<file path="src/rtl/serial_add_ctrl.sv">
// rtl/serial_add_ctrl.sv - two-requester bit-serial adder controller driving an external 2-cycle registered full adder
// Define SERIAL_ADD_OVF_EN to add the rsp_ovf signed-overflow output.

module serial_add_ctrl #(
   parameter int WIDTH = 8
) (
   input  logic             clk,
   input  logic             reset,
   input  logic             req0_valid,
   output logic             req0_ready,
   input  logic [WIDTH-1:0] req0_a,
   input  logic [WIDTH-1:0] req0_b,
   input  logic             req0_cin,
   input  logic             req1_valid,
   output logic             req1_ready,
   input  logic [WIDTH-1:0] req1_a,
   input  logic [WIDTH-1:0] req1_b,
   input  logic             req1_cin,
   output logic             fa_a,
   output logic             fa_b,
   output logic             fa_cin,
   input  logic             fa_sum,
   input  logic             fa_cout,
   output logic             rsp_valid,
   input  logic             rsp_ready,
   output logic             rsp_id,
   output logic [WIDTH-1:0] rsp_sum,
   output logic             rsp_cout,
   output logic             busy
`ifdef SERIAL_ADD_OVF_EN
   ,
   output logic             rsp_ovf
`endif
);

   localparam int IW = $clog2(WIDTH);

   typedef enum logic [2:0] {IDLE, ISSUE, WAIT, CAPTURE, RESP} state_t;

   state_t           state_q, state_d;
   logic [WIDTH-1:0] a_q, a_d, b_q, b_d, sum_q, sum_d;
   logic [IW-1:0]    idx_q, idx_d;
   logic             carry_q, carry_d, id_q, id_d, rr_q, rr_d;
   logic             fa_a_q, fa_a_d, fa_b_q, fa_b_d, fa_cin_q, fa_cin_d;
   logic             rsp_valid_q, rsp_valid_d, busy_q, busy_d;
   logic             gnt0, gnt1, last_bit;
`ifdef SERIAL_ADD_OVF_EN
   logic             ovf_q, ovf_d;
`endif

   always_comb begin
      state_d  = state_q;
      a_d      = a_q;
      b_d      = b_q;
      sum_d    = sum_q;
      idx_d    = idx_q;
      carry_d  = carry_q;
      id_d     = id_q;
      rr_d     = rr_q;
      fa_a_d   = 1'b0;
      fa_b_d   = 1'b0;
      fa_cin_d = 1'b0;
      gnt0     = 1'b0;
      gnt1     = 1'b0;
      last_bit = (idx_q == IW'(WIDTH - 1));
`ifdef SERIAL_ADD_OVF_EN
      ovf_d    = ovf_q;
`endif
      case (state_q)
         IDLE: begin
            // rr_q set means req1 currently holds priority
            gnt0 = req0_valid && (!req1_valid || !rr_q);
            gnt1 = req1_valid && !gnt0;
            if (gnt0 || gnt1) begin
               state_d  = ISSUE;
               id_d     = gnt1;
               rr_d     = gnt0;
               a_d      = gnt1 ? req1_a : req0_a;
               b_d      = gnt1 ? req1_b : req0_b;
               carry_d  = gnt1 ? req1_cin : req0_cin;
               idx_d    = '0;
               fa_a_d   = a_d[0];
               fa_b_d   = b_d[0];
               fa_cin_d = carry_d;
            end
         end
         ISSUE:   state_d = WAIT;
         WAIT:    state_d = CAPTURE;
         CAPTURE: begin
            sum_d[idx_q] = fa_sum;
            carry_d      = fa_cout;
            idx_d        = idx_q + IW'(1);
            if (last_bit) begin
               state_d = RESP;
`ifdef SERIAL_ADD_OVF_EN
               ovf_d   = carry_q ^ fa_cout;
`endif
            end else begin
               state_d  = ISSUE;
               fa_a_d   = a_q[idx_d];
               fa_b_d   = b_q[idx_d];
               fa_cin_d = fa_cout;
            end
         end
         RESP:    if (rsp_ready) state_d = IDLE;
         default: state_d = IDLE;
      endcase
      busy_d      = (state_d != IDLE);
      rsp_valid_d = (state_d == RESP);
   end

   always_ff @(posedge clk or posedge reset) begin
      if (reset) begin
         state_q     <= IDLE;
         a_q         <= '0;
         b_q         <= '0;
         sum_q       <= '0;
         idx_q       <= '0;
         carry_q     <= 1'b0;
         id_q        <= 1'b0;
         rr_q        <= 1'b0;
         fa_a_q      <= 1'b0;
         fa_b_q      <= 1'b0;
         fa_cin_q    <= 1'b0;
         rsp_valid_q <= 1'b0;
         busy_q      <= 1'b0;
`ifdef SERIAL_ADD_OVF_EN
         ovf_q       <= 1'b0;
`endif
      end else begin
         state_q     <= state_d;
         a_q         <= a_d;
         b_q         <= b_d;
         sum_q       <= sum_d;
         idx_q       <= idx_d;
         carry_q     <= carry_d;
         id_q        <= id_d;
         rr_q        <= rr_d;
         fa_a_q      <= fa_a_d;
         fa_b_q      <= fa_b_d;
         fa_cin_q    <= fa_cin_d;
         rsp_valid_q <= rsp_valid_d;
         busy_q      <= busy_d;
`ifdef SERIAL_ADD_OVF_EN
         ovf_q       <= ovf_d;
`endif
      end
   end

   assign req0_ready = gnt0;
   assign req1_ready = gnt1;
   assign fa_a       = fa_a_q;
   assign fa_b       = fa_b_q;
   assign fa_cin     = fa_cin_q;
   assign rsp_valid  = rsp_valid_q;
   assign rsp_id     = id_q;
   assign rsp_sum    = sum_q;
   assign rsp_cout   = carry_q;
   assign busy       = busy_q;
`ifdef SERIAL_ADD_OVF_EN
   assign rsp_ovf    = ovf_q;
`endif

endmodule

</file>
<file path="config.mk">
export PLATFORM = asap7
export DESIGN_NAME = serial_add_ctrl
export DESIGN_NICKNAME = d
export VERILOG_FILES = /design/src/rtl/serial_add_ctrl.sv
export SDC_FILE = /design/constraint.sdc
export NUM_CORES = 1
export LEC_CHECK = 0
export ABC_CLOCK_PERIOD_IN_PS = 420
export BUFFER_PORTS_ARGS = -buffer_cell BUFx2_ASAP7_75t_R
export CAP_MARGIN = 20
export CORE_UTILIZATION = 47
export CORNER = WC
export DETAILED_ROUTE_END_ITERATION = 16
export PLACE_DENSITY = 0.72
export RECOVER_POWER = 50
export SETUP_SLACK_MARGIN = 10.0
export SLEW_MARGIN = 20
export SYNTH_ARGS = -nofsm -noshare
export SYNTH_HDL_FRONTEND = slang
export SYNTH_SLANG_ARGS = --single-unit
</file>
<file path="constraint.sdc">
# times in ps, capacitances in fF
create_clock -name clk -period 420 [get_ports clk]
set_input_delay 63 -clock clk [delete_from_list [all_inputs] [get_ports clk]]
set_output_delay 63 -clock clk [all_outputs]
set_load 2 [all_outputs]
</file>
After elaboration in Yosys (flattened, before gate mapping)

Cells that the tools add are included.

Flip-flop bits (word level): 38
Input bits: 41

Add/subtract/negate cells: 1
Magnitude comparators: 3
Eq/ne operators: 7
Mux-type cells: 29
Reduce and logical (&&, ||, !) cells: 13

Operators by type and width:

| kind                                                                                | count |
|---|---|
| 8-bit two-way mux                                                                   | 2 |
| 3-bit one-hot mux with 5 select lines                                               | 1 |
| 1-bit two-way mux                                                                   | 13 |
| 3-bit two-way mux                                                                   | 4 |
| 3-bit equality test, second input constant                                          | 3 |
| 8-bit bitwise mux                                                                   | 1 |
| 3-bit by 4-bit < comparator with 1-bit output, second input constant                | 2 |
| 1-bit one-hot mux with 2 select lines                                               | 4 |
| 1-bit binary-select mux with 3-bit select                                           | 2 |
| 3-bit by 2-bit equality test with 1-bit output, second input constant               | 2 |
| 3-bit one-hot mux with 2 select lines                                               | 1 |
| 2-bit AND reduction                                                                 | 2 |
| 3-bit by 1-bit adder with 3-bit output, second input constant                       | 1 |
| 1-bit demux with 3-bit select                                                       | 1 |
| 3-bit by 1-bit equality test with 1-bit output, second input constant               | 1 |
| 3-bit by 1-bit greater-or-equal comparator with 1-bit output, second input constant | 1 |
| 1-bit logical AND                                                                   | 3 |
| 1-bit logical NOT                                                                   | 3 |
| 3-bit logical NOT                                                                   | 1 |
| 3-bit nonzero test                                                                  | 1 |
| 1-bit logical OR                                                                    | 2 |
| 2-bit inequality test, second input constant                                        | 1 |
| 2-bit nonzero test                                                                  | 1 |

Logic depth before layout (Yosys ltp)

Gate-level depths: netlist of run 1.

Word-level depth: 9
Mapped depth: 6
Depth with buffers taken out: 4

Least setup slack after synthesis of run 1

Ideal clock, no wire load.

Path type: register to register
Start: register, netlist name rsp_valid
End: register idx_q[2]
Setup time: 40.6 ps
Data arrival time: 296.0 ps
Data required time: 379.4 ps
Path slack: 83.4 ps
Cell stages (with the launch flop): 6
Cell sequence: DFFASRHQNx1 INVx3 OR4x1 BUFx3 OR2x2 OAI21x1

RTL lines:

| item                   | line | source |
|---|---|---|
| end signal: assignment | 135  | `idx_q <= idx_d;` |
| end: declaration       | 42   | `logic [IW-1:0] idx_q, idx_d;` |

Worst setup path in the final report of run 1

Start: register state_q[1]
End: output req0_ready

Cells in the longest elaborated chain, start to end: 2

Ends and longest elaborated chain:

| item                     | line | source |
|---|---|---|
| start: declaration       | 40   | `state_t state_q, state_d;` |
| start signal: assignment | 131  | `state_q <= state_d;` |
| 3-bit logical NOT        | 69   | `case (state_q)` |
| 1-bit two-way mux        | 69   |  |
| end: declaration         | 10   | `output logic req0_ready,` |

Every way passes these cells.

==> results of run 1 <==
## logic make-up after synthesis
logic type | Yosys count | synth area share, %
AND/OR/NAND/NOR | 47 | 13.9
other | 1 | 0.140
flip-flops | 35 | 42.5
XOR/XNOR | 1 | 0.514
AO/OA/AOI/OAI | 85 | 33.9
buffers and inverters | 46 | 9.11
## layout by cell type (no fill, tap or decap), drive strengths merged
cell type	instances
NOR2	7
OAI21	8
AOI221	1
OR2	4
AND2	10
OR3	9
DFFASRHQN	35
AOI21	14
AO32	1
TIEHI	35
OR4	4
INV	30
BUF	82
OA21	29
AO221	1
OAI22	1
XOR2	1
AO21	6
AO211	2
OA211	7
NAND2	7
AND3	6
AOI211	15
## layout make-up
cell class	instances	area, sq um	share of cell area (%)
clock buffer	8	0.977	2.48
inverter	30	1.37	3.48
multi-input combinational	133	15.1	38.3
sequential	35	13.3	33.7
tap	58	1.69	4.30
tie	35	1.53	3.89
timing repair buffer	74	5.47	13.9
## critical path, cell delays in order, from the launching register on
cell	delay, ps
DFFASRHQNx1	119
AND3x2	47
OA211x2	61
BUFx2	36
## state kept, by name (all words and copies together) (netlist names), 2 cells and up
register / cells
b_q: 7
idx_q: 3
state_q: 2
rsp_sum: 8
a_q: 7
## power by group
| group | total [W] | switching (W) | internal, W |
|---|---|---|---|
| Clock | 0.0000582 | 0.0000253 | 0.0000329 |
| Sequential | 0.000156 | 0.0000260 | 0.000129 |
| Combinational | 0.000219 | 0.000112 | 0.000107 |
| Total | 0.000433 | 0.000163 | 0.000269 |
## worst max-delay path by stage
stage	start	endpoint	cells after the start
after floorplan	rsp_valid	idx_q[2]	5
final	state_q[1]	req0_ready	3
after CTS	state_q[1]	req0_ready	3
after global placement	rsp_valid	a_q[3]	5
after detailed placement	rsp_valid	b_q[2]	5
after global routing	state_q[1]	req0_ready	3
## per-layer routing
metal	GRT usage [%]	wire length, um	vias up
M1	-	-	899
M2	15.1	211	1185
M3	14.3	262	118
M4	3.37	63	22
M5	2.28	21	0
M6	0	0	0
M7	0	0	-
## metrics by stage
step / cell area, sq um / worst slack (ps) / util [%] / instances / hold WS, ps
after global placement: 37.9 / 54.7 / 59.7 / 358 / 82.8
final: 39.4 / 17.7 / 62.1 / 373 / 11.2
after CTS: 39.1 / 19.5 / 61.6 / 369 / 9.85
after global routing: 39.4 / 8.00 / 62.1 / 373 / 4.90
after floorplan: 32.7 / 83.4 / - / 249 / 73.6
after detailed placement: 37.9 / 46.4 / 59.7 / 358 / 85.1
## timing repair
action,4_1_cts,5_1_grt
cloned,0,0
resized for setup,0,0
hold buffers,0,1
setup endpoints to repair,2,1
pin swaps,1,0
hold endpoints to repair,0,9
setup buffers,3,1
==> out/results.txt, run 1 <==
Worst Reg-to-Reg Cells -> 6
Row cnt -> 29
Worst-Margin Slew -> 121 ps
Status -> complete, no violations
Worst Skew -> 8.61 ps
TritonCTS clock tree -> built
Syn Std Cell Area -> 31.2 sq um
Post-route DRC -> 0
# nets final -> 355
Largest net degree at the start of global routing -> 36
CTS root buffer -> BUFx2
Drt total wl -> 559 um
DR iter-0 viols -> 27
CP max FO -> 4
Clock Latency Late Sink -> 79 ps
Fillers -> 376
VDD IR max -> 2480 uV
Synth area leader -> DFFASRHQNx1
Global-route wire length before repair -> 953 um
Leak pwr -> 370 nW
Layout cell share with drive strength beyond 1 -> 45.4%
Clock-pin slew on the worst setup and hold paths -> 48 ps
Die width -> 10.1 um
Most used flip-flop cell after synthesis -> DFFASRHQNx1
Placer Congestion -> 0.552
Synth async-reset ratio -> 100%
DR vias -> 2,224
R2R Path Start -> rr_q
Ys Warns -> 1
CTS Buffer Depth -> 2
Num CTS Buffers -> 5
GRT Total Usage -> 7.17%
Period minus WS final -> 402 ps
Hpwl dp -> 456 um
Fin. Hold Viols -> 0
Vias in the first global route -> 2,220
Syn_area_per_cell -> 0.145 sq um
Final setup fails -> 0
Mapped Cells -> 215
# diodes -> 0
Setup TNS Final -> 0 ps
Min-delay worst type -> primary input to flip-flop
Sequential element share of the synthesized area -> 42.5%
Full die area -> 103 sq um
Power, Total -> 0.000433 W
Max Fclk -> 2490 MHz
Detail Route Antenna Nets -> 0
Pwr per Cell Area -> 11,000 mW/mm^2
Hold path depth -> 2
Post-synth top area share -> 42.5%
Largest cells by area after synthesis -> DFFASRHQNx1 43%, OA21x2 9.5%, AOI211x1 8.4%
RSZ-0062 raised after global routing -> true
Synthesized flop and latch total -> 35
Fin. max-slew vios -> 0
GRT overflow -> 0
Top cells by count, synth -> 35 x DFFASRHQNx1, 29 x OA21x2, 27 x INVx1
Max-Cap Viols -> 0
CP arrival -> 339 ps
# port buffers -> 57
Die Ht -> 10.1 um
Core Region -> 63.4 sq um
Top-count cell post-synth -> DFFASRHQNx1
Routed vias/inst -> 5.96
TritonRoute pass-1 iters -> 3
Area growth syn-to-layout -> 26.1%
Worst R2R Setup Slack -> 34 ps
Worst hold path endpoint -> fa_cin
Hold path start -> fa_cout
WS Path Type -> flip-flop to output pin
Tcrit/Tclk final -> 95.8%
Io pins -> 58
Initial Util -> 49.2%
Worst flop-to-flop path endpoint -> b_q[3]
Yosys cell types -> 30
Worst setup EP type -> output pin
WP data required -> 357 ps
CP Launch Type -> flip-flop
Avg WL per Cell -> 1.50 um
Clk sinks -> 35
Slew HR -> 62.3%
# H-tree levels -> 2
Note: power is estimated with default switching activity, not from simulation.
==> inputs of run 2 (changes only) <==
--- a/config.mk
+++ b/config.mk
@@ -8,10 +8,9 @@
 export ABC_CLOCK_PERIOD_IN_PS = 420
 export BUFFER_PORTS_ARGS = -buffer_cell BUFx2_ASAP7_75t_R
 export CAP_MARGIN = 20
-export CORE_UTILIZATION = 47
+export CORE_UTILIZATION = 30
 export CORNER = WC
 export DETAILED_ROUTE_END_ITERATION = 16
-export PLACE_DENSITY = 0.72
 export RECOVER_POWER = 50
 export SETUP_SLACK_MARGIN = 10.0
 export SLEW_MARGIN = 20
==> run 2 against run 1 <==
Effect of this change: worst hold slack lost 0.41 ps; sequential cell count unchanged; first-iteration DRC count rose by 37%; highest routed layer unchanged; critical path depth unchanged; critical path type unchanged; clock power is 17% lower.
==> out/results.txt, run 2 (synthesis results as in run 1) <==
Final setup margin -> 14.8 ps (-2.89 ps)
DR iter-0 viols -> 37 (+37%)
Hold path depth -> 2 (unchanged)
Die width -> 12.2 um (+20%)
Fin. max-slew vios -> 0 (unchanged)
Max reg flops -> 8 (unchanged)
Core Region -> 101 sq um (+60%)
Worst Skew -> 7.04 ps (-1.57 ps)
Worst-Margin Slew -> 136 ps (+14.9 ps)
Cts repair resizes -> 0 (unchanged)
WP data required -> 357 ps (about the same)
# H-tree levels -> 2 (unchanged)
# placed instances -> 373 (+4.2%)
Final setup fails -> 0 (unchanged)
# nets final -> 354 (-0.28%)
Initial Util -> 30.8% (-18 points)
Area growth syn-to-layout -> 26.6%
VDD IR max -> 2530 uV (+1.9%)
Io pins -> 58 (unchanged)
Worst stage delay on the critical path -> 119 ps (about the same)
Most common cell after layout, fill and taps aside -> BUFx2
Worst-path cell chain -> AND3x2 -> OA211x2 -> BUFx2
Clk sinks -> 35 (unchanged)
Global-route wire length before repair -> 1030 um (+8.4%)
Commonest cells after routing, fill and taps aside -> 76 x BUFx2, 35 x DFFASRHQNx1, 35 x TIEHIx1
Min Hold Slack -> 10.8 ps (-0.407 ps)
Worst Reg-to-Reg Cells -> 5 (-1)
Pwr per Cell Area -> 10,700 mW/mm^2 (-2.4%)
Detail Route Antenna Nets -> 0 (unchanged)
Layout cell share with drive strength beyond 1 -> 45.0% (-0.35 points)
Post-route DRC -> 0 (unchanged)
Clock-pin slew on the worst setup and hold paths -> 49 ps (about the same)
CTS Buffer Depth -> 2 (unchanged)
Tcrit/Tclk final -> 96.5% (+0.69 points)
Clock Latency Late Sink -> 77 ps (about the same)
Vias in the first global route -> 2,255 (+1.6%)
RSZ-0062 raised after global routing -> true
Setup WS pre-CTS -> 46.4 ps (-0.0573 ps)
DR vias -> 2,236 (+0.54%)
CTS root buffer -> BUFx2
Die Ht -> 12.2 um (+20%)
GRT Total Usage -> 5.25% (-1.9 points)
CP max-delay cell -> DFFASRHQNx1
Min-delay worst type -> primary input to flip-flop
Setup TNS Final -> 0 ps (unchanged)
Drt total wl -> 611 um (+9.3%)
Final non-filler cell total -> 387 (+3.8%)
# diodes -> 0 (unchanged)
GRT overflow -> 0 (unchanged)
Status -> complete, no violations
Placer Congestion -> 0.554 (+0.44%)
CP max FO -> 4 (unchanged)
Fin. Hold Viols -> 0 (unchanged)
Full die area -> 149 sq um (+45%)
Max-Cap Viols -> 0 (unchanged)
TritonCTS clock tree -> built
Period minus WS final -> 405 ps (+2.89 ps)
CP arrival -> 342 ps (+3 ps)
Avg WL per Cell -> 1.58 um (+5.3%)
Slew HR -> 57.7% (-4.7 points)
Routed vias/inst -> 5.78 (-3.1%)
# port buffers -> 57 (unchanged)
TritonRoute pass-1 iters -> 3 (unchanged)
Hpwl dp -> 485 um (+6.3%)
Leak pwr -> 363 nW (-1.8%)
Fin util -> 39.0% (-23 points)
Worst setup EP type -> output pin
CP Launch Type -> flip-flop
Largest net degree at the start of global routing -> 36 (unchanged)
Row cnt -> 37 (+28%)
WS Path Type -> flip-flop to output pin
Num CTS Buffers -> 5 (unchanged)
Max Fclk -> 2470 MHz (-0.71%)
==> run 2: changes by cell type in the layout (fill, tap and decap cells not counted) <==
cell,delta
BUFx10,-2
BUFx6f,-1
BUFx3,+1
BUFx2,-2
BUFx5,+1
BUFx8,+1
==> run 2: per-stage QoR <==
| step | power [W] | cell area, sq um |
|---|---|---|
| after detailed placement | 0.000378 | 38.3 |
| after global placement | 0.000374 | 38.3 |
| after floorplan | 0.000346 | 32.7 |
| after CTS | 0.000426 | 39.2 |
| final | 0.000424 | 39.5 |
| after global routing | 0.000445 | 39.5 |
==> run 2: power by group <==
group          leakage, nW  switching, W  internal, W
sequential            85.2     0.0000266     0.000129
clock                 12.3     0.0000248    0.0000236
combinational          266      0.000113     0.000107
==> run 2: worst max-delay path, delay by kind of cell, from the launching register on <==
kind / cells / cell delay [ps]
AO/OA/AOI/OAI: 1 / 61
buffers and inverters: 1 / 36
flip-flops: 1 / 119
AND/OR/NAND/NOR: 1 / 48
==> run 2: final cells by class <==
cell class / instances / area, sq um
Fill cell: 550 / 61.9
Multi-Input combinational cell: 133 / 15.1
Tie cell: 35 / 1.53
Timing Repair Buffer: 73 / 5.38
Sequential cell: 35 / 13.3
Inverter: 30 / 1.37
Clock buffer: 7 / 0.744
Tap cell: 74 / 2.16
==> run 2: routing by layer <==
metal,vias to the layer above,routed length (um),track usage [%]
M1,896,-,-
M2,1217,249,12.0
M3,99,279,9.74
M4,24,61,2.67
M5,0,21,1.49
M6,0,0,0
M7,-,0,0
==> run 2: repair_timing <==
action | in CTS | in global routing
endpoints found under the hold margin | 0 | 8
hold buffers | 0 | 1
endpoints found under the setup margin | 2 | 1
setup buffers | 3 | 1
pin swaps | 1 | 0
==> run 2: final timing paths <==
kind                             from         end  slack (ps)
min in group asynchronous       reset    idx_q[1]          34
hold reg to reg                a_q[2]      a_q[2]          83
setup / recovery           state_q[0]  req0_ready          15
max in group asynchronous       reset  state_q[0]         254
setup reg to reg           state_q[1]  rsp_sum[4]          45
hold / removal                fa_cout      fa_cin          11
